<file path="src/rtl/mult_div_pkg.sv">
// Shared types and constants for the iterative multiply/divide unit.
// Optional feature: define MULT_DIV_SIGNED_EN to make MULT and DIV signed.
package mult_div_pkg;

    // Operation encoding as presented on the Op port.
    typedef enum logic [1:0] {
        OP_MULT  = 2'b00,
        OP_MULTU = 2'b01,
        OP_DIV   = 2'b10,
        OP_DIVU  = 2'b11
    } opCode_e;

    // Control FSM states.
    typedef enum logic [1:0] {
        ST_IDLE = 2'b00,
        ST_CALC = 2'b01,
        ST_FIX  = 2'b10,
        ST_DONE = 2'b11
    } fsmState_e;

    // Opcode field constants: bit 1 selects divide, bit 0 selects unsigned.
    localparam int OP_DIV_BIT      = 1;
    localparam int OP_UNSIGNED_BIT = 0;

    // True for the two divide opcodes.
    function automatic logic isDivOp(input opCode_e op);
        return (op == OP_DIV) || (op == OP_DIVU);
    endfunction

    // True for the opcodes that treat operands as two's complement.
    function automatic logic isSignedOp(input opCode_e op);
        return (op == OP_MULT) || (op == OP_DIV);
    endfunction

endpackage : mult_div_pkg

</file>
<file path="src/rtl/mult_div_step.sv">
// One radix-2 iteration of the shared datapath: a shift-add multiply step
// or a restoring divide step, selected by isDiv. Purely combinational; the
// iteration registers live in mult_div_unit.
module mult_div_step #(
    parameter int WIDTH = 32
) (
    input  logic             isDiv,
    input  logic [WIDTH-1:0] accHi,    // partial product high half / partial remainder
    input  logic [WIDTH-1:0] accLo,    // multiplier bits / dividend bits + quotient bits
    input  logic [WIDTH-1:0] operand,  // multiplicand / divisor magnitude
    output logic [WIDTH-1:0] nextHi,
    output logic [WIDTH-1:0] nextLo
);

    logic [WIDTH:0]   mulSum;
    logic [WIDTH:0]   divShift;
    logic [WIDTH-1:0] divDiff;
    logic             divFits;

    // Compute both step flavours and select the one the current op needs.
    // NOTE: every output of a combinational block gets a default first, so
    // no path through the block can infer a latch.
    always_comb begin
        nextHi   = accHi;
        nextLo   = accLo;

        // Multiply: add the multiplicand when the current multiplier bit is
        // set, then shift the {carry, hi, lo} chain right by one.
        mulSum   = {1'b0, accHi} + (accLo[0] ? {1'b0, operand} : '0);

        // Divide: shift the next dividend bit into the remainder and try to
        // subtract the divisor. When the subtraction fits, the true
        // remainder is below the divisor, so the low WIDTH bits suffice.
        divShift = {accHi, accLo[WIDTH-1]};
        divFits  = (divShift >= {1'b0, operand});
        divDiff  = divShift[WIDTH-1:0] - operand;

        if (isDiv) begin
            nextHi = divFits ? divDiff : divShift[WIDTH-1:0];
            nextLo = {accLo[WIDTH-2:0], divFits};
        end else begin
            nextHi = mulSum[WIDTH:1];
            nextLo = {mulSum[0], accLo[WIDTH-1:1]};
        end
    end

endmodule : mult_div_step

</file>
<file path="src/rtl/mult_div_unit.sv">
// Iterative multiply/divide unit with Hi/Lo result registers.
// Multiplies and divides unsigned magnitudes one bit per cycle, then applies
// sign correction in a single FIX cycle before writing Hi/Lo.
// Optional feature: define MULT_DIV_SIGNED_EN for signed MULT/DIV; without
// it MULT behaves as MULTU and DIV as DIVU with identical latency.
module mult_div_unit
    import mult_div_pkg::*;
#(
    parameter int WIDTH = 32
) (
    input  logic             Clk,
    input  logic             Reset,
    input  logic             Start,
    input  logic [1:0]       Op,
    input  logic [WIDTH-1:0] A,
    input  logic [WIDTH-1:0] B,
    input  logic             HiWrite,
    input  logic             LoWrite,
    input  logic [WIDTH-1:0] WrData,
    output logic             Busy,
    output logic             Done,
    output logic             DivZero,
    output logic [WIDTH-1:0] Hi,
    output logic [WIDTH-1:0] Lo
);

    localparam int CNT_W = $clog2(WIDTH);

    fsmState_e          state;
    fsmState_e          nextState;
    opCode_e            opReg;
    opCode_e            opIn;
    logic [WIDTH-1:0]   accHi;
    logic [WIDTH-1:0]   accLo;
    logic [WIDTH-1:0]   divisor;
    logic [WIDTH-1:0]   hiReg;
    logic [WIDTH-1:0]   loReg;
    logic               divZeroReg;
    logic [CNT_W-1:0]   counter;

    logic               zeroDiv;
    logic [WIDTH-1:0]   aMag;
    logic [WIDTH-1:0]   bMag;
    logic [WIDTH-1:0]   stepHi;
    logic [WIDTH-1:0]   stepLo;
    logic [2*WIDTH-1:0] product;
    logic [WIDTH-1:0]   quotient;
    logic [WIDTH-1:0]   remainder;
    logic [WIDTH-1:0]   finalHi;
    logic [WIDTH-1:0]   finalLo;

`ifdef MULT_DIV_SIGNED_EN
    logic               aNeg;
    logic               bNeg;
    logic               negMain;  // product / quotient must be negated
    logic               negRem;   // remainder must be negated
`endif

    // Decode the incoming request and reduce operands to magnitudes.
    always_comb begin
        opIn    = opCode_e'(Op);
        zeroDiv = isDivOp(opIn) && (B == '0);
`ifdef MULT_DIV_SIGNED_EN
        aNeg    = isSignedOp(opIn) && A[WIDTH-1];
        bNeg    = isSignedOp(opIn) && B[WIDTH-1];
        aMag    = aNeg ? -A : A;
        bMag    = bNeg ? -B : B;
`else
        aMag    = A;
        bMag    = B;
`endif
    end

    mult_div_step #(
        .WIDTH(WIDTH)
    ) u_step (
        .isDiv  (isDivOp(opReg)),
        .accHi  (accHi),
        .accLo  (accLo),
        .operand(divisor),
        .nextHi (stepHi),
        .nextLo (stepLo)
    );

    // Sign-correct the magnitude results and pick the Hi/Lo pair for FIX.
    always_comb begin
        product   = {accHi, accLo};
        quotient  = accLo;
        remainder = accHi;
`ifdef MULT_DIV_SIGNED_EN
        if (negMain) begin
            product  = -product;
            quotient = -accLo;
        end
        if (negRem) begin
            remainder = -accHi;
        end
`endif
        case (opReg)
            OP_DIV, OP_DIVU: begin
                finalHi = remainder;
                finalLo = quotient;
            end
            default: begin
                finalHi = product[2*WIDTH-1:WIDTH];
                finalLo = product[WIDTH-1:0];
            end
        endcase
    end

    // FSM state register.
    // NOTE: sequential state uses non-blocking assignments so every register
    // samples its inputs from the same pre-edge values.
    always_ff @(posedge Clk or posedge Reset) begin
        if (Reset) begin
            state <= ST_IDLE;
        end else begin
            state <= nextState;
        end
    end

    // FSM next-state logic; DONE always falls back to IDLE.
    always_comb begin
        nextState = state;
        case (state)
            ST_IDLE: if (Start) nextState = zeroDiv ? ST_DONE : ST_CALC;
            ST_CALC: if (counter == '0) nextState = ST_FIX;
            ST_FIX:  nextState = ST_DONE;
            ST_DONE: nextState = ST_IDLE;
            default: nextState = ST_IDLE;
        endcase
    end

    // Operand latch, iteration registers, Hi/Lo and the divide-by-zero flag.
    always_ff @(posedge Clk or posedge Reset) begin
        if (Reset) begin
            opReg      <= OP_MULT;
            accHi      <= '0;
            accLo      <= '0;
            divisor    <= '0;
            hiReg      <= '0;
            loReg      <= '0;
            divZeroReg <= 1'b0;
            counter    <= '0;
`ifdef MULT_DIV_SIGNED_EN
            negMain    <= 1'b0;
            negRem     <= 1'b0;
`endif
        end else begin
            case (state)
                ST_IDLE: begin
                    if (Start) begin
                        // A divide by zero skips CALC/FIX, so the latched
                        // values are never consumed and Hi/Lo stay intact.
                        divZeroReg <= zeroDiv;
                        opReg      <= opIn;
                        accHi      <= '0;
                        accLo      <= aMag;
                        divisor    <= bMag;
                        counter    <= CNT_W'(WIDTH - 1);
`ifdef MULT_DIV_SIGNED_EN
                        negMain    <= aNeg ^ bNeg;
                        negRem     <= aNeg;
`endif
                    end else begin
                        if (HiWrite) hiReg <= WrData;
                        if (LoWrite) loReg <= WrData;
                    end
                end
                ST_CALC: begin
                    accHi <= stepHi;
                    accLo <= stepLo;
                    if (counter != '0) counter <= counter - 1'b1;
                end
                ST_FIX: begin
                    hiReg <= finalHi;
                    loReg <= finalLo;
                end
                default: ;
            endcase
        end
    end

    assign Busy    = (state == ST_CALC) || (state == ST_FIX);
    assign Done    = (state == ST_DONE);
    assign DivZero = divZeroReg;
    assign Hi      = hiReg;
    assign Lo      = loReg;

endmodule : mult_div_unit

</file>
<file path="config.mk">
export PLATFORM = ihp-sg13g2
export DESIGN_NAME = mult_div_unit
export DESIGN_NICKNAME = d
export VERILOG_FILES = /design/src/rtl/mult_div_pkg.sv /design/src/rtl/mult_div_step.sv /design/src/rtl/mult_div_unit.sv
export SDC_FILE = /design/constraint.sdc
export NUM_CORES = 1
export LEC_CHECK = 0
export BUFFER_PORTS_ARGS = -buffer_cell sg13g2_buf_1
export CAP_MARGIN = 20
export CORE_ASPECT_RATIO = 1.5
export CORE_MARGIN = 20
export CORE_UTILIZATION = 40
export CTS_CLUSTER_DIAMETER = 200
export DETAILED_ROUTE_END_ITERATION = 8
export PLACE_DENSITY = 0.64
export RECOVER_POWER = 100
export SETUP_SLACK_MARGIN = 0.15
export SYNTH_ARGS = -nofsm -noshare
export SYNTH_HDL_FRONTEND = slang
export SYNTH_SLANG_ARGS = --single-unit
</file>
<file path="constraint.sdc">
create_clock -name Clk -period 5.6 [get_ports Clk]
set_clock_uncertainty 0.15 [all_clocks]
set_input_delay 1.68 -clock Clk [delete_from_list [all_inputs] [get_ports Clk]]
set_output_delay 1.68 -clock Clk [all_outputs]
set_load 0.1 [all_outputs]
</file>
# Word level (Yosys, flattened, before mapping)

Index checks and enable logic that the tools add are counted.
W data, S select, Z words.

Register bits: 170
Output and inout bits: 67
Logic and storage cells: 63

Add/sub/neg operators: 3
Order comparisons: 1
Equal/unequal tests: 13
Mux-type cells: 21
Reductions and logical operators: 16

Operator list:

| kind                  | number |
|---|---|
| $mux W32              | 10 |
| $pmux W32 S2          | 4 |
| $add A32 B33 Y33      | 1 |
| $ge A33 B32 Y1        | 1 |
| $logic_not A32 Y1     | 1 |
| $sub A32 B32 Y32      | 1 |
| $eq A2 B2 Y1 const B  | 6 |
| $ne A2 B2 Y1 const B  | 6 |
| $mux W5               | 2 |
| $pmux W5 S2           | 1 |
| $reduce_and A3 Y1     | 3 |
| $pmux W2 S4           | 1 |
| $mux W2               | 3 |
| $reduce_and A2 Y1     | 3 |
| $logic_not A5 Y1      | 1 |
| $reduce_bool A5 Y1    | 1 |
| $sub A5 B1 Y5 const B | 1 |
| $reduce_bool A2 Y1    | 2 |
| $logic_or A1 B1 Y1    | 3 |
| $eq A2 B1 Y1 const B  | 1 |
| $logic_not A2 Y1      | 1 |
| $logic_and A1 B1 Y1   | 1 |

# Depth between registers and ports, before layout

Gate-level depths: netlist of the first run.

Depth in word-level cells: 6
Mapped depth: 19
Mapped depth without buffers: 12

# By module

Synthesis of the first run repeated with hierarchy kept, for this count alone.

Cells, all modules: 1530
Area total of the unflattened synthesis: 23418.3 um^2

By module, submodules not included:

| module        | times used | cells each | area each (um^2) | sequential area each (um^2) |
|---|---|---|---|---|
| mult_div_unit | 1          | 622        | 14323.4          | 8279.1 |
| mult_div_step | 1          | 908        | 9094.9           | 0.0 |

# Worst setup path after synthesis of the first run

OpenSTA, ideal clock, no wires.

Path kind: register to output
Start point: register state[1]
End point: output port Busy
Arrival time: 1259 ps
Required time: 3770 ps
Slack: 2511 ps
Cell stages (with the launch flop): 8
Path through: dfrbpq_1 buf_1 inv_1 nor2_1 buf_1 buf_1 buf_1 or2_1

Word-level cells in the longest chain between the ends: 2

RTL lines:

| what                                                | RTL line             | source |
|---|---|---|
| from (decl)                                         | mult_div_unit.sv:29  | `fsmState_e state;` |
| from (signal assigned)                              | mult_div_unit.sv:118 | `state <= nextState;` |
| $eq A2 B1 Y1 / $eq A2 B2 Y1 (equally long branches) | mult_div_unit.sv:184 | `assign Busy = (state == ST_CALC) \|\| (state == ST_FIX);` |
| $logic_or A1 B1 Y1 (*)                              | mult_div_unit.sv:184 |  |
| to (decl)                                           | mult_div_unit.sv:20  | `output logic Busy,` |

Every way passes the cells marked *; elsewhere a longest branch is shown, timed or not.

# Final worst setup path of the first run

Start point: register divisor[1]
End point: register accHi[22]

Word-level cells in the longest chain between the ends: 4

RTL lines:

| what                                                | RTL line                                 | source |
|---|---|---|
| from (decl)                                         | mult_div_unit.sv:35                      | `logic [WIDTH-1:0] divisor;` |
| from (signal assigned)                              | mult_div_unit.sv:159                     | `divisor <= bMag;` |
| $mux W32, or another cell as far along              | mult_div_step.sv:29                      | `mulSum = {1'b0, accHi} + (accLo[0] ? {1'b0, operand} : '0);` |
| $add A32 B33 Y33 / $mux W32 (equally long branches) | mult_div_step.sv:29, mult_div_step.sv:39 |  |
| $mux W32 (*)                                        | mult_div_step.sv:38                      | `if (isDiv) begin` |
| $pmux W32 S2 (*)                                    | mult_div_unit.sv:150                     | `case (state)` |
| to (signal assigned)                                | mult_div_unit.sv:171                     | `accHi <= stepHi;` |
| to (decl)                                           | mult_div_unit.sv:33                      | `logic [WIDTH-1:0] accHi;` |

Marks and branches as above.
A chain may end at the register's enable or synchronous reset.

==> impl_results.md, run 1 <==
- Post-cts sizing count: 0
- Flops & latches, synth: 169
- Metal2 WL: 31.8 mm
- Slowest-stage cell, CP: nor4_1
- DRC viols: 0
- Simple-Gate Fraction of Synth Area: 0.240
- CP Max Fanout: 8
- 1st-pass router iterations: 7
- Setup Fix Bufs, Post-CTS: 0
- Worst vdd ir: 0.00539 V
- Cells after Synth: 1779
- Max Clk Rate: 0.282 GHz
- Htree depth: 5
- P_int: 4.96 mW
- Yosys warning total: 1
- Mapped Area: 24200 um^2
- Max-fanout violation count: 1
- WS Path Type: register to register
- WP data arrival: 3.55 ns
- Register area share after synthesis: 0.343
- Multi-input gate area: 13500 um^2
- Setup Viol. Count Final: 0
- Power density over the cells: 317 nW/um^2
- HP Class: register to register
- GRT overflow: 0
- Drt wl/cell: 30.4 um
- Compound-Gate Fraction of Synth Area: 0.209
- TritonCTS clock tree: built
- Layout Nets: 2096
- Layout fillers: 3598
- Metal3 routed WL: 25.2 mm
- Slew Viols, Final: 0
- Worst-path clk slew: 0.02 ns
- Setup crit start kind: register
- Mux contribution to synthesized area: 0.0548
- Stages on the worst setup path: 15
- Area growth, synth to finish: 12.5%
- Worst Max-Slew Pin Slew: 0.522 ns
- Net Sw Frac: 0.424
- Buffers plus inverters on the worst setup path: 3
- Top cell family by delay on the critical path: simple AND/OR/NAND/NOR gates
- RSZ-0062 raised after global routing: false
- Critical path endpoint category: register
- DRT iter0 DRCs: 1060
- Core area: 59000 um^2
- Die height: 341 um
- Pleak: 2140 nW
- Total track usage: 0.0970
- First-pass GRT wire length: 92.9 mm
- Latest clock arrival within the worst-skew pair: 0.30 ns
- HPWL reported at the end of detailed placement: 49.1 mm
- Remaining antenna violation count: 0
- Top Ports: 170
- Hold Path Cell Cnt: 2
- Max-Cap Viols: 0
- Status: complete, but fails checks
- Initial core utilization: 0.409
- CTS Hold Bufs: 0
- Die area: 82100 um^2
- Routed vias: 13700
- Vias per cell: 6.83
- Worst r2r path cells: 15
- Critical Path RT: 5.60 ns
- Fraction of layout cells with a size suffix above 1: 0.0320
- Slew margin rel.: 0.792
- Yosys cell types: 39
- Max incr delay on CP: 0.49 ns
- CTS root buffer: buf_16
- Sequential share of power: 0.321
- DR WL Metal4: 3.82 mm
- Clk pwr share: 0.205
- IO buf count: 168
- # Taps: 0
- Tmin final: 3.54 ns
- Die width: 241 um
- Main combinational cell family by area after synthesis: simple AND/OR/NAND/NOR gates
- Sequential cell area: 8280 um^2
- Psw: 3.65 mW
- Initial antenna violation count: 0
- Number of global-route vias before repair: 13100
- Largest net degree at the start of global routing: 17
- Crit path cell chain: nand3b_1 -> a21oi_1 -> or4_1 -> nand4_1 -> buf_1 -> a21oi_1 -> o21ai_1 -> nand3_1 -> nand4_1 -> nor4_1 -> or3_1 -> buf_1 -> buf_1 -> or4_1 -> nand4_1
- CTS sink cnt: 169
- Longest Clk Path Bufs: 3
- Num CTS Buffers: 49
- Final period utilization: 0.633
- Failing checks: max-fanout violations
- Design Power: 8.61 mW
- Syn Nets: 1882
- Comb power frac: 0.473
- ANT cells: 0
- Final WL: 60.9 mm
- Row cnt: 78
- XOR/XNOR share of the synthesized area: 0.0583
- Syn avg cell area: 13.6 um^2
- Setup_tns: 0 ns
- Placer Congestion: 0.550
- Final Hold Fails: 0
layout by cell type (no fill, tap or decap):
master	count
buf_16	49
buf_1	375
nand2_2	2
nand4_1	19
a221oi_1	28
nor2_1	149
nor2b_1	93
nand3b_1	13
a22oi_1	92
nor4_1	40
nor4_2	3
xor2_1	17
a21oi_1	202
nand2b_1	43
nand3_1	43
mux2_1	73
nor3_1	31
nand2_1	146
a21oi_2	3
or4_1	11
and2_1	19
inv_1	70
inv_2	2
a21o_1	21
nor3_2	2
dfrbpq_1	169
or2_1	14
nor2b_2	1
inv_4	1
or3_1	13
a21o_2	1
and4_1	6
and3_1	5
xnor2_1	80
o21ai_1	164
through the flow:
step | cells | setup WS [ns] | utilization | hold slack (ns) | instance area, um^2
2_1_floorplan | 1779 | 0.689 | - | 0.131 | 24200
3_3_place_gp | 1942 | 2.05 | 0.423 | 0.139 | 24900
3_5_place_dp | 1942 | 2.07 | 0.423 | 0.142 | 24900
4_1_cts | 2000 | 2.21 | 0.461 | 0.150 | 27200
5_1_grt | 2000 | 1.77 | 0.460 | 0.165 | 27200
6_report | 2000 | 2.06 | 0.460 | 0.148 | 27200
worst min-delay path, stage by stage, from the launching register on:
cell and delay (ns):
dfrbpq_1 0.17, nor2_1 0.06, a21oi_1 0.03
registers in the layout, summed over array words and instances (netlist names):
register,count
Lo,32
opReg,1
accHi,32
state,2
Hi,32
divisor,32
DivZero,1
counter,5
accLo,32
final timing paths:
| check | slack, ns | start | endpoint |
|---|---|---|---|
| setup / recovery | 2.06 | divisor[1] | accHi[22] |
| hold / removal | 0.15 | Lo[28] | Lo[28] |
| setup reg to reg | 2.06 | divisor[1] | accHi[22] |
| hold reg to reg | 0.15 | Lo[28] | Lo[28] |
| max in group asynchronous | 2.60 | Reset | divisor[23] |
| min in group asynchronous | 1.62 | Reset | Hi[3] |
cell type report:
type                    count  area share
flip-flops and latches    169       0.305
multi-input cells        1334       0.498
inverters                  64      0.0132
clock inverters             9     0.00180
clock buffers              49      0.0818
repair buffers            375       0.100
per-layer routing:
layer	track usage	share of wire	up-vias
Metal5	0	0.00013	-
Metal4	0.00220	0.063	4
Metal2	0.257	0.52	6355
Metal3	0.141	0.41	577
Metal1	-	-	6733
power by group through the flow:
stage / registers, mW / logic (mW) / clock network (mW)
after floorplan: 3.31 / 2.76 / 0
after global placement: 2.76 / 3.98 / 0
after detailed placement: 2.77 / 4.04 / 0
after CTS: 2.77 / 4.07 / 1.78
after global routing: 2.82 / 4.44 / 1.84
final: 2.77 / 4.08 / 1.77
synth_stat cells (all sizes together):
| cell type | number | area share |
|---|---|---|
| or3 | 13 | 0.0069 |
| a221oi | 28 | 0.017 |
| nor3 | 33 | 0.013 |
| and4 | 6 | 0.0036 |
| and2 | 19 | 0.0071 |
| or4 | 11 | 0.0066 |
| buf | 212 | 0.080 |
| nor2b | 94 | 0.035 |
| nand4 | 19 | 0.0086 |
| or2 | 14 | 0.0053 |
| xnor2 | 80 | 0.048 |
| xor2 | 17 | 0.010 |
| nand3 | 43 | 0.016 |
| and3 | 5 | 0.0026 |
| nand2b | 43 | 0.016 |
| o21ai | 164 | 0.062 |
| dfrbpq | 169 | 0.34 |
| nand3b | 13 | 0.0068 |
| a21oi | 205 | 0.078 |
| mux2 | 73 | 0.055 |
| inv | 64 | 0.015 |
| nand2 | 148 | 0.045 |
| nor2 | 149 | 0.045 |
| nor4 | 43 | 0.022 |
| a22oi | 92 | 0.041 |
| a21o | 22 | 0.012 |
kinds of logic (layout without fill, tap and decap cells):
| group | count (synthesis) | in the layout |
|---|---|---|
| XOR/XNOR | 97 | 97 |
| AND/OR/NAND/NOR | 653 | 653 |
| multiplexers | 73 | 73 |
| buffers and inverters | 276 | 497 |
| flip-flops | 169 | 169 |
| AO/OA/AOI/OAI | 511 | 511 |
Power figures use the tool's default switching activity.
==> run 2, diff against run 1 <==
Settings changed: ABC_AREA set to 1, PLACE_DENSITY 0.64 to 0.65.
Clock period 5.6 ns to 3.3 ns, I/O delays scaled along.
==> run 2 against run 1 <==
Against the previous run:
- the flow finishes with violations (max-fanout violations, negative setup slack)
- critical path depth grew 27
- synthesized cell count shrank 16%
- count of clock-buffer cells in the layout is the same
- global-route usage shrank 0.47 points
- via count shrank 15%
- register-to-register slack lost 2.4 ns
- area after synthesis shrank 15%
- core utilization grew 3.2 points
- first-iteration DRC count shrank 25%
- sequential power grew 68%
- clock power grew 20%
- die area shrank 13%
- largest cell class unchanged
- highest routed layer unchanged
==> impl_results.md, run 2 <==
- Flops & latches, synth: 169 (unchanged)
- Routing usage on Metal3: 0.137 (-0.00354)
- CTS sink cnt: 169 (unchanged)
- Most frequent cells in the layout: buf_1 (393), nand2_1 (254), dfrbpq_1 (162)
- Layout Nets: 2010 (-4.1%)
- GRT busiest layer: Metal2
- Placer Congestion: 0.526 (-4.3%)
- Number of global-route vias before repair: 11000 (-16%)
- Core area: 50200 um^2 (-15%)
- PnR worst setup slack: -0.360 ns (-2.42 ns)
- Initial antenna violation count: 0 (unchanged)
- Die height: 317 um (-7.1%)
- Top_reg_cell synth: dfrbpq_1
- ANT cells: 0 (unchanged)
- Setup crit start kind: register
- Yosys top cell area share: 0.405 (+0.0622)
- Final period utilization: 1.11 (+0.477)
- Critical Path RT: 3.40 ns (-2.20 ns)
- TritonCTS clock tree: built
- HPWL reported at the end of detailed placement: 40.6 mm (-17%)
- WS Path Type: register to register
- Routed vias: 11600 (-15%)
- Commonest cells post-synth: nand2_1 (293), dfrbpq_1 (169), o21ai_1 (150)
- Final Hold Fails: 0 (unchanged)
- Worst-path clk slew: 0.03 ns (about the same)
- Net Sw Frac: 0.415 (-0.00903)
- CTS root buffer: buf_8
- Yosys warning total: 1 (unchanged)
- Critical path endpoint category: register
- Total track usage: 0.0923 (-0.00468)
- Design Power: 14.1 mW (+64%)
- Worst r2r path cells: 42 (+27)
- Metal2 Use GR: 0.238 (-0.0191)
- Num CTS Buffers: 49 (unchanged)
- Row cnt: 72 (-7.7%)
- Most numerous cell in the Yosys netlist: nand2_1
- Largest net degree at the start of global routing: 17 (unchanged)
- Max Clk Rate: 0.273 GHz (-3.2%)
- Top Ports: 170 (unchanged)
- DRT iter0 DRCs: 794 (-25%)
- Latest clock arrival within the worst-skew pair: 0.38 ns (+0.08 ns)
- Util after Layout: 0.492 (+0.0318)
- Max incr delay on CP: 0.21 ns (-0.28 ns)
- Commonest non-fill, non-tap cell in the layout: buf_1
- Initial core utilization: 0.408 (-0.00175)
- Syn Nets: 1605 (-15%)
- Worst Max-Slew Pin Slew: 0.736 ns (+0.214 ns)
- P_int: 8.25 mW (+66%)
- Final instance area: 24700 um^2 (-9.1%)
- Placed instance area: 22200 um^2 (-11%)
- Syn avg cell area: 13.6 um^2 (+0.25%)
- WP data arrival: 3.76 ns (+0.21 ns)
- HP Class: register to register
- Top cell by count, worst path: buf_1
- Slew Viols, Final: 0 (unchanged)
- 1st-pass router iterations: 5 (-2)
- Fraction of layout cells with a size suffix above 1: 0.119 (+0.0871)
- Tmin final: 3.66 ns (+0.118 ns)
- Longest Clk Path Bufs: 3 (unchanged)
- Clk pwr share: 0.151 (-0.054)
- Drt wl/cell: 26.5 um (-13%)
- Remaining antenna violation count: 0 (unchanged)
- # Taps: 0 (unchanged)
- Area growth, synth to finish: 20.8%
- Psw: 5.86 mW (+60%)
- Cells after Synth: 1502 (-16%)
- Slowest-stage cell, CP: dfrbpq_2
- Synth area leader: dfrbpq_1
- Die width: 225 um (-6.7%)
- Register area share after synthesis: 0.405 (+0.0622)
- Htree depth: 5 (unchanged)
- Dpl ws: 0.0125 ns (-2.06 ns)
- RSZ-0062 raised after global routing: true
- CP Max Fanout: 3 (-5)
- Mapped Area: 20400 um^2 (-15%)
- First-pass GRT wire length: 76.5 mm (-18%)
- Sequential share of power: 0.329 (+0.008)
- Yosys cell types: 35 (-10%)
- Worst vdd ir: 0.00936 V (+74%)
- Setup Viol. Count Final: 28 (+28)
- Pleak: 1720 nW (-19%)
- Setup_tns: -1.65 ns (-1.65 ns)
- Ranking of synthesized cells by area: dfrbpq_1 (40%), nand2_1 (10%), o21ai_1 (6.7%)
- Hold Path Cell Cnt: 2 (unchanged)
- IO buf count: 168 (unchanged)
- GRT overflow: 0 (unchanged)
- Max-fanout violation count: 1 (unchanged)
- Vias per cell: 6.04 (-12%)
- Failing checks: max-fanout violations, negative setup slack
- Power density over the cells: 571 nW/um^2 (+80%)
- Final WL: 50.8 mm (-17%)
- Max-Cap Viols: 0 (unchanged)
- Grt Metal4 use: 0.00504 (+0.00283)
- DRC viols: 0 (unchanged)
- Slew margin rel.: 0.707 (-0.0853)
- Comb power frac: 0.520 (+0.047)
- Die area: 71200 um^2 (-13%)
- Status: complete, but fails checks
## run 2: cell types whose count changed after synthesis, sizes merged, moves of 55 or more
cell / previous run / this run
inv: 64 / 148
nand2: 148 / 340
xnor2: 80 / 25
nand3: 43 / 112
nor2b: 94 / 29
a21oi: 205 / 120
buf: 212 / 78
## run 2: critical path: cells and delay by family (launching register included)
family                 cells  cell delay (ns)
flip-flops                 1             0.21
buffers and inverters     30             2.11
XOR/XNOR                   1             0.10
AND/OR/NAND/NOR            9             0.75
AO/OA/AOI/OAI              2             0.18
## run 2: final timing paths
check                                   to  startpoint  slack, ns
worst max-delay path              accHi[7]  divisor[2]      -0.36
worst min-delay path            counter[3]  counter[3]       0.16
worst max register to register    accHi[7]  divisor[2]      -0.36
worst min register to register  counter[3]  counter[3]       0.16
max in group asynchronous            Hi[6]       Reset       1.30
min in group asynchronous            Hi[3]       Reset       1.10
## run 2: per-stage QoR
stage | instances | hold WS (ns)
floorplan | 1502 | 0.118
global placement | 1774 | 0.137
detailed placement | 1774 | 0.143
CTS | 1900 | 0.152
global route | 1914 | 0.176
finish | 1914 | 0.156
## run 2: power groups by stage
stage | logic (mW) | registers, mW | clock network, mW
6_report | 7.33 | 4.64 | 2.13
5_1_grt | 7.96 | 4.74 | 2.25
4_1_cts | 6.96 | 4.65 | 2.15
3_5_place_dp | 6.59 | 4.65 | 0
3_3_place_gp | 6.49 | 4.63 | 0
2_1_floorplan | 3.97 | 5.87 | 0
## run 2: cells by family (layout without fill, tap and decap cells)
| logic type | count (synthesis) | in the layout | synth area share |
|---|---|---|---|
| multiplexers | 66 | 66 | 0.0588 |
| buffers and inverters | 226 | 638 | 0.0877 |
| AND/OR/NAND/NOR | 692 | 692 | 0.279 |
| AO/OA/AOI/OAI | 314 | 314 | 0.145 |
| flip-flops | 169 | 169 | 0.405 |
| XOR/XNOR | 35 | 35 | 0.0249 |
## run 2: final cells by class
| cell class | count | area [um^2] |
|---|---|---|
| Clock buffer | 49 | 1500 |
| Inverter | 148 | 893 |
| Timing Repair Buffer | 432 | 3410 |
| Fill cell | 3054 | 25500 |
| Clock inverter | 9 | 49.0 |
| Sequential cell | 169 | 8290 |
| Multi-Input combinational cell | 1107 | 10500 |
## run 2: repair_timing
action,in CTS,in global routing
setup buffers,68,14
hold buffers,0,0
pin swaps,23,19
gates resized for setup,28,62
setup endpoints to repair,31,33
## run 2: layer usage
metal	vias to the layer above	wire length, um
Metal1	5922	-
Metal2	5167	26300
Metal3	467	21100
Metal4	5	3330
Metal5	-	13
==> run 3, diff against run 2 <==
Settings changed: CAP_MARGIN 20 to not set, TNS_END_PERCENT set to 50.
==> run 3 against run 2 <==
Against the previous run:
- the flow still finishes with violations (max-fanout violations, negative setup slack)
- core utilization barely moved
- largest cell class unchanged
- design area is essentially flat
- via count fell by 0.30%
- critical path type unchanged
- cell count barely moved
==> impl_results.md, run 3 (synthesized netlist as in run 2, its figures left out) <==
- Slowest-stage cell, CP: dfrbpq_2
- Final period utilization: 1.09 (-0.0177)
- Final WL: 50.7 mm (-0.15%)
- Critical path endpoint category: register
- P_int: 8.24 mW (about the same)
- Htree depth: 5 (unchanged)
- CTS root buffer: buf_8
- First-pass GRT wire length: 76.5 mm (unchanged)
- Net Sw Frac: 0.415 (-0.000614)
- # Taps: 0 (unchanged)
- Remaining antenna violation count: 0 (unchanged)
- Setup_tns: -1.36 ns (+0.285 ns)
- Commonest non-fill, non-tap cell in the layout: buf_1
- Pleak: 1730 nW (about the same)
- Final Hold Fails: 0 (unchanged)
- Failing checks: max-fanout violations, negative setup slack
- IO buf count: 168 (unchanged)
- Die area: 71200 um^2 (unchanged)
- DRC viols: 0 (unchanged)
- Setup Viol. Count Final: 27 (-3.6%)
- Clk pwr share: 0.152 (about the same)
- Sequential share of power: 0.330 (about the same)
- Latest clock arrival within the worst-skew pair: 0.38 ns (about the same)
- Slew Viols, Final: 0 (unchanged)
- HPWL reported at the end of detailed placement: 40.6 mm (unchanged)
- CTS sink cnt: 169 (unchanged)
- Max Clk Rate: 0.278 GHz (+1.6%)
- Die width: 225 um (unchanged)
- Metal3 routed WL: 21.1 mm (-0.31%)
- Max-Cap Viols: 0 (unchanged)
- Initial core utilization: 0.408 (unchanged)
- Hold Startpoint: counter[3]
- HP Class: register to register
- Status: complete, but fails checks
- PnR worst setup slack: -0.302 ns (+0.0584 ns)
- Tmin final: 3.60 ns (-0.0584 ns)
- Top Ports: 170 (unchanged)
- Core area: 50200 um^2 (unchanged)
- ANT cells: 0 (unchanged)
- Max-fanout violation count: 1 (unchanged)
- Total track usage: 0.0922 (about the same)
- TritonCTS clock tree: built
- Worst Max-Slew Pin Slew: 0.730 ns (-0.00570 ns)
- Largest net degree at the start of global routing: 17 (unchanged)
- Die height: 317 um (unchanged)
- Max incr delay on CP: 0.21 ns (about the same)
- Critical Path RT: 3.41 ns (about the same)
- Most frequent cells in the layout: buf_1 (393), nand2_1 (257), dfrbpq_1 (162)
- Max layer used: Metal5
- DR WL Metal4: 3.61 mm (+8.1%)
- Area growth, synth to finish: 20.7% (about the same)
- CP Max Fanout: 3 (unchanged)
- Layout Nets: 2009 (-0.050%)
- Setup crit start kind: register
- Comb power frac: 0.519 (about the same)
- Routed vias: 11500 (-0.30%)
- Metal2 WL: 26.0 mm (-1.1%)
- Top cell by count, worst path: buf_1
- Power density over the cells: 571 nW/um^2 (-0.12%)
- Slew margin rel.: 0.709 (+0.00227)
- Psw: 5.84 mW (-0.35%)
- Dpl ws: 0.0125 ns (unchanged)
- RSZ-0062 raised after global routing: true
- Drt wl/cell: 26.5 um (-0.10%)
- Worst vdd ir: 0.00932 V (-0.51%)
- Worst-path clk slew: 0.03 ns (about the same)
- Row cnt: 72 (unchanged)
- WP data arrival: 3.71 ns (-0.05 ns)
- R2R Path Start: divisor[2]
- WS Path Type: register to register
- Num CTS Buffers: 49 (unchanged)
- Vias per cell: 6.03 (-0.25%)
- Placer Congestion: 0.526 (unchanged)
- Setup crit start: divisor[2]
- Initial antenna violation count: 0 (unchanged)
- DRT iter0 DRCs: 687 (-13%)
- GRT overflow: 0 (unchanged)
- 1st-pass router iterations: 5 (unchanged)
- Longest Clk Path Bufs: 3 (unchanged)
- Fraction of layout cells with a size suffix above 1: 0.117 (-0.00203)
- Number of global-route vias before repair: 11000 (-0.045%)
[run 3: changes by cell type in the layout (fill, tap and decap cells not counted), sizes merged]
cell,change
buf,-1
[run 3: through the flow]
stage               instance area (um^2)  hold slack, ns  cells  total power [mW]   util
floorplan                          20400           0.118   1502              9.84      -
global placement                   22200           0.137   1774              11.1  0.443
detailed placement                 22200           0.143   1774              11.2  0.443
CTS                                24400           0.152   1900              13.8  0.486
global route                       24700           0.176   1913              14.9  0.492
finish                             24700           0.154   1913              14.1  0.492
[run 3: power groups by stage]
| stage | clock [mW] | combinational [mW] | sequential [mW] |
|---|---|---|---|
| after detailed placement | 0 | 6.59 | 4.65 |
| after CTS | 2.15 | 6.95 | 4.65 |
| final | 2.13 | 7.30 | 4.64 |
| after global routing | 2.25 | 7.94 | 4.74 |
| after global placement | 0 | 6.49 | 4.63 |
| after floorplan | 0 | 3.97 | 5.87 |
[run 3: repair_timing]
action                                 CTS  global route
setup buffers                           68            13
endpoints found under the hold margin    0             0
resized for setup                       23            63
cloned                                   0             0
pin swaps                               19            23
setup endpoints to repair               31            33
hold buffers                             0             0
[run 3: layer usage]
metal | vias up | global-route usage
Metal1 | 5919 | -
Metal2 | 5129 | 0.238
Metal3 | 472 | 0.137
Metal4 | 6 | 0.00522
Metal5 | - | 0
[run 3: worst paths after layout]
path	to	slack, ns	cells past startpoint
worst max-delay path	accHi[7]	-0.30	42
worst min-delay path	counter[3]	0.15	2
worst max register to register	accHi[7]	-0.30	42
worst min register to register	counter[3]	0.15	2
max in group asynchronous	Hi[6]	1.30	5
min in group asynchronous	Hi[3]	1.10	3
[run 3: area by class of cell]
type                            count  area (um^2)
Inverter                          148          893
Multi-Input combinational cell   1107        10500
Clock buffer                       49         1500
Sequential cell                   169         8290
Timing Repair Buffer              431         3400
Fill cell                        3054        25500
Clock inverter                      9         49.0
[run 3: critical path: cells and delay by family (launching register included)]
kind | cells | cell delay (ns)
AOI/OAI and AO/OA | 2 | 0.19
buffers and inverters | 30 | 2.04
xor gates and xnor gates | 1 | 0.10
and+or+nand+nor | 9 | 0.75
DFF | 1 | 0.21
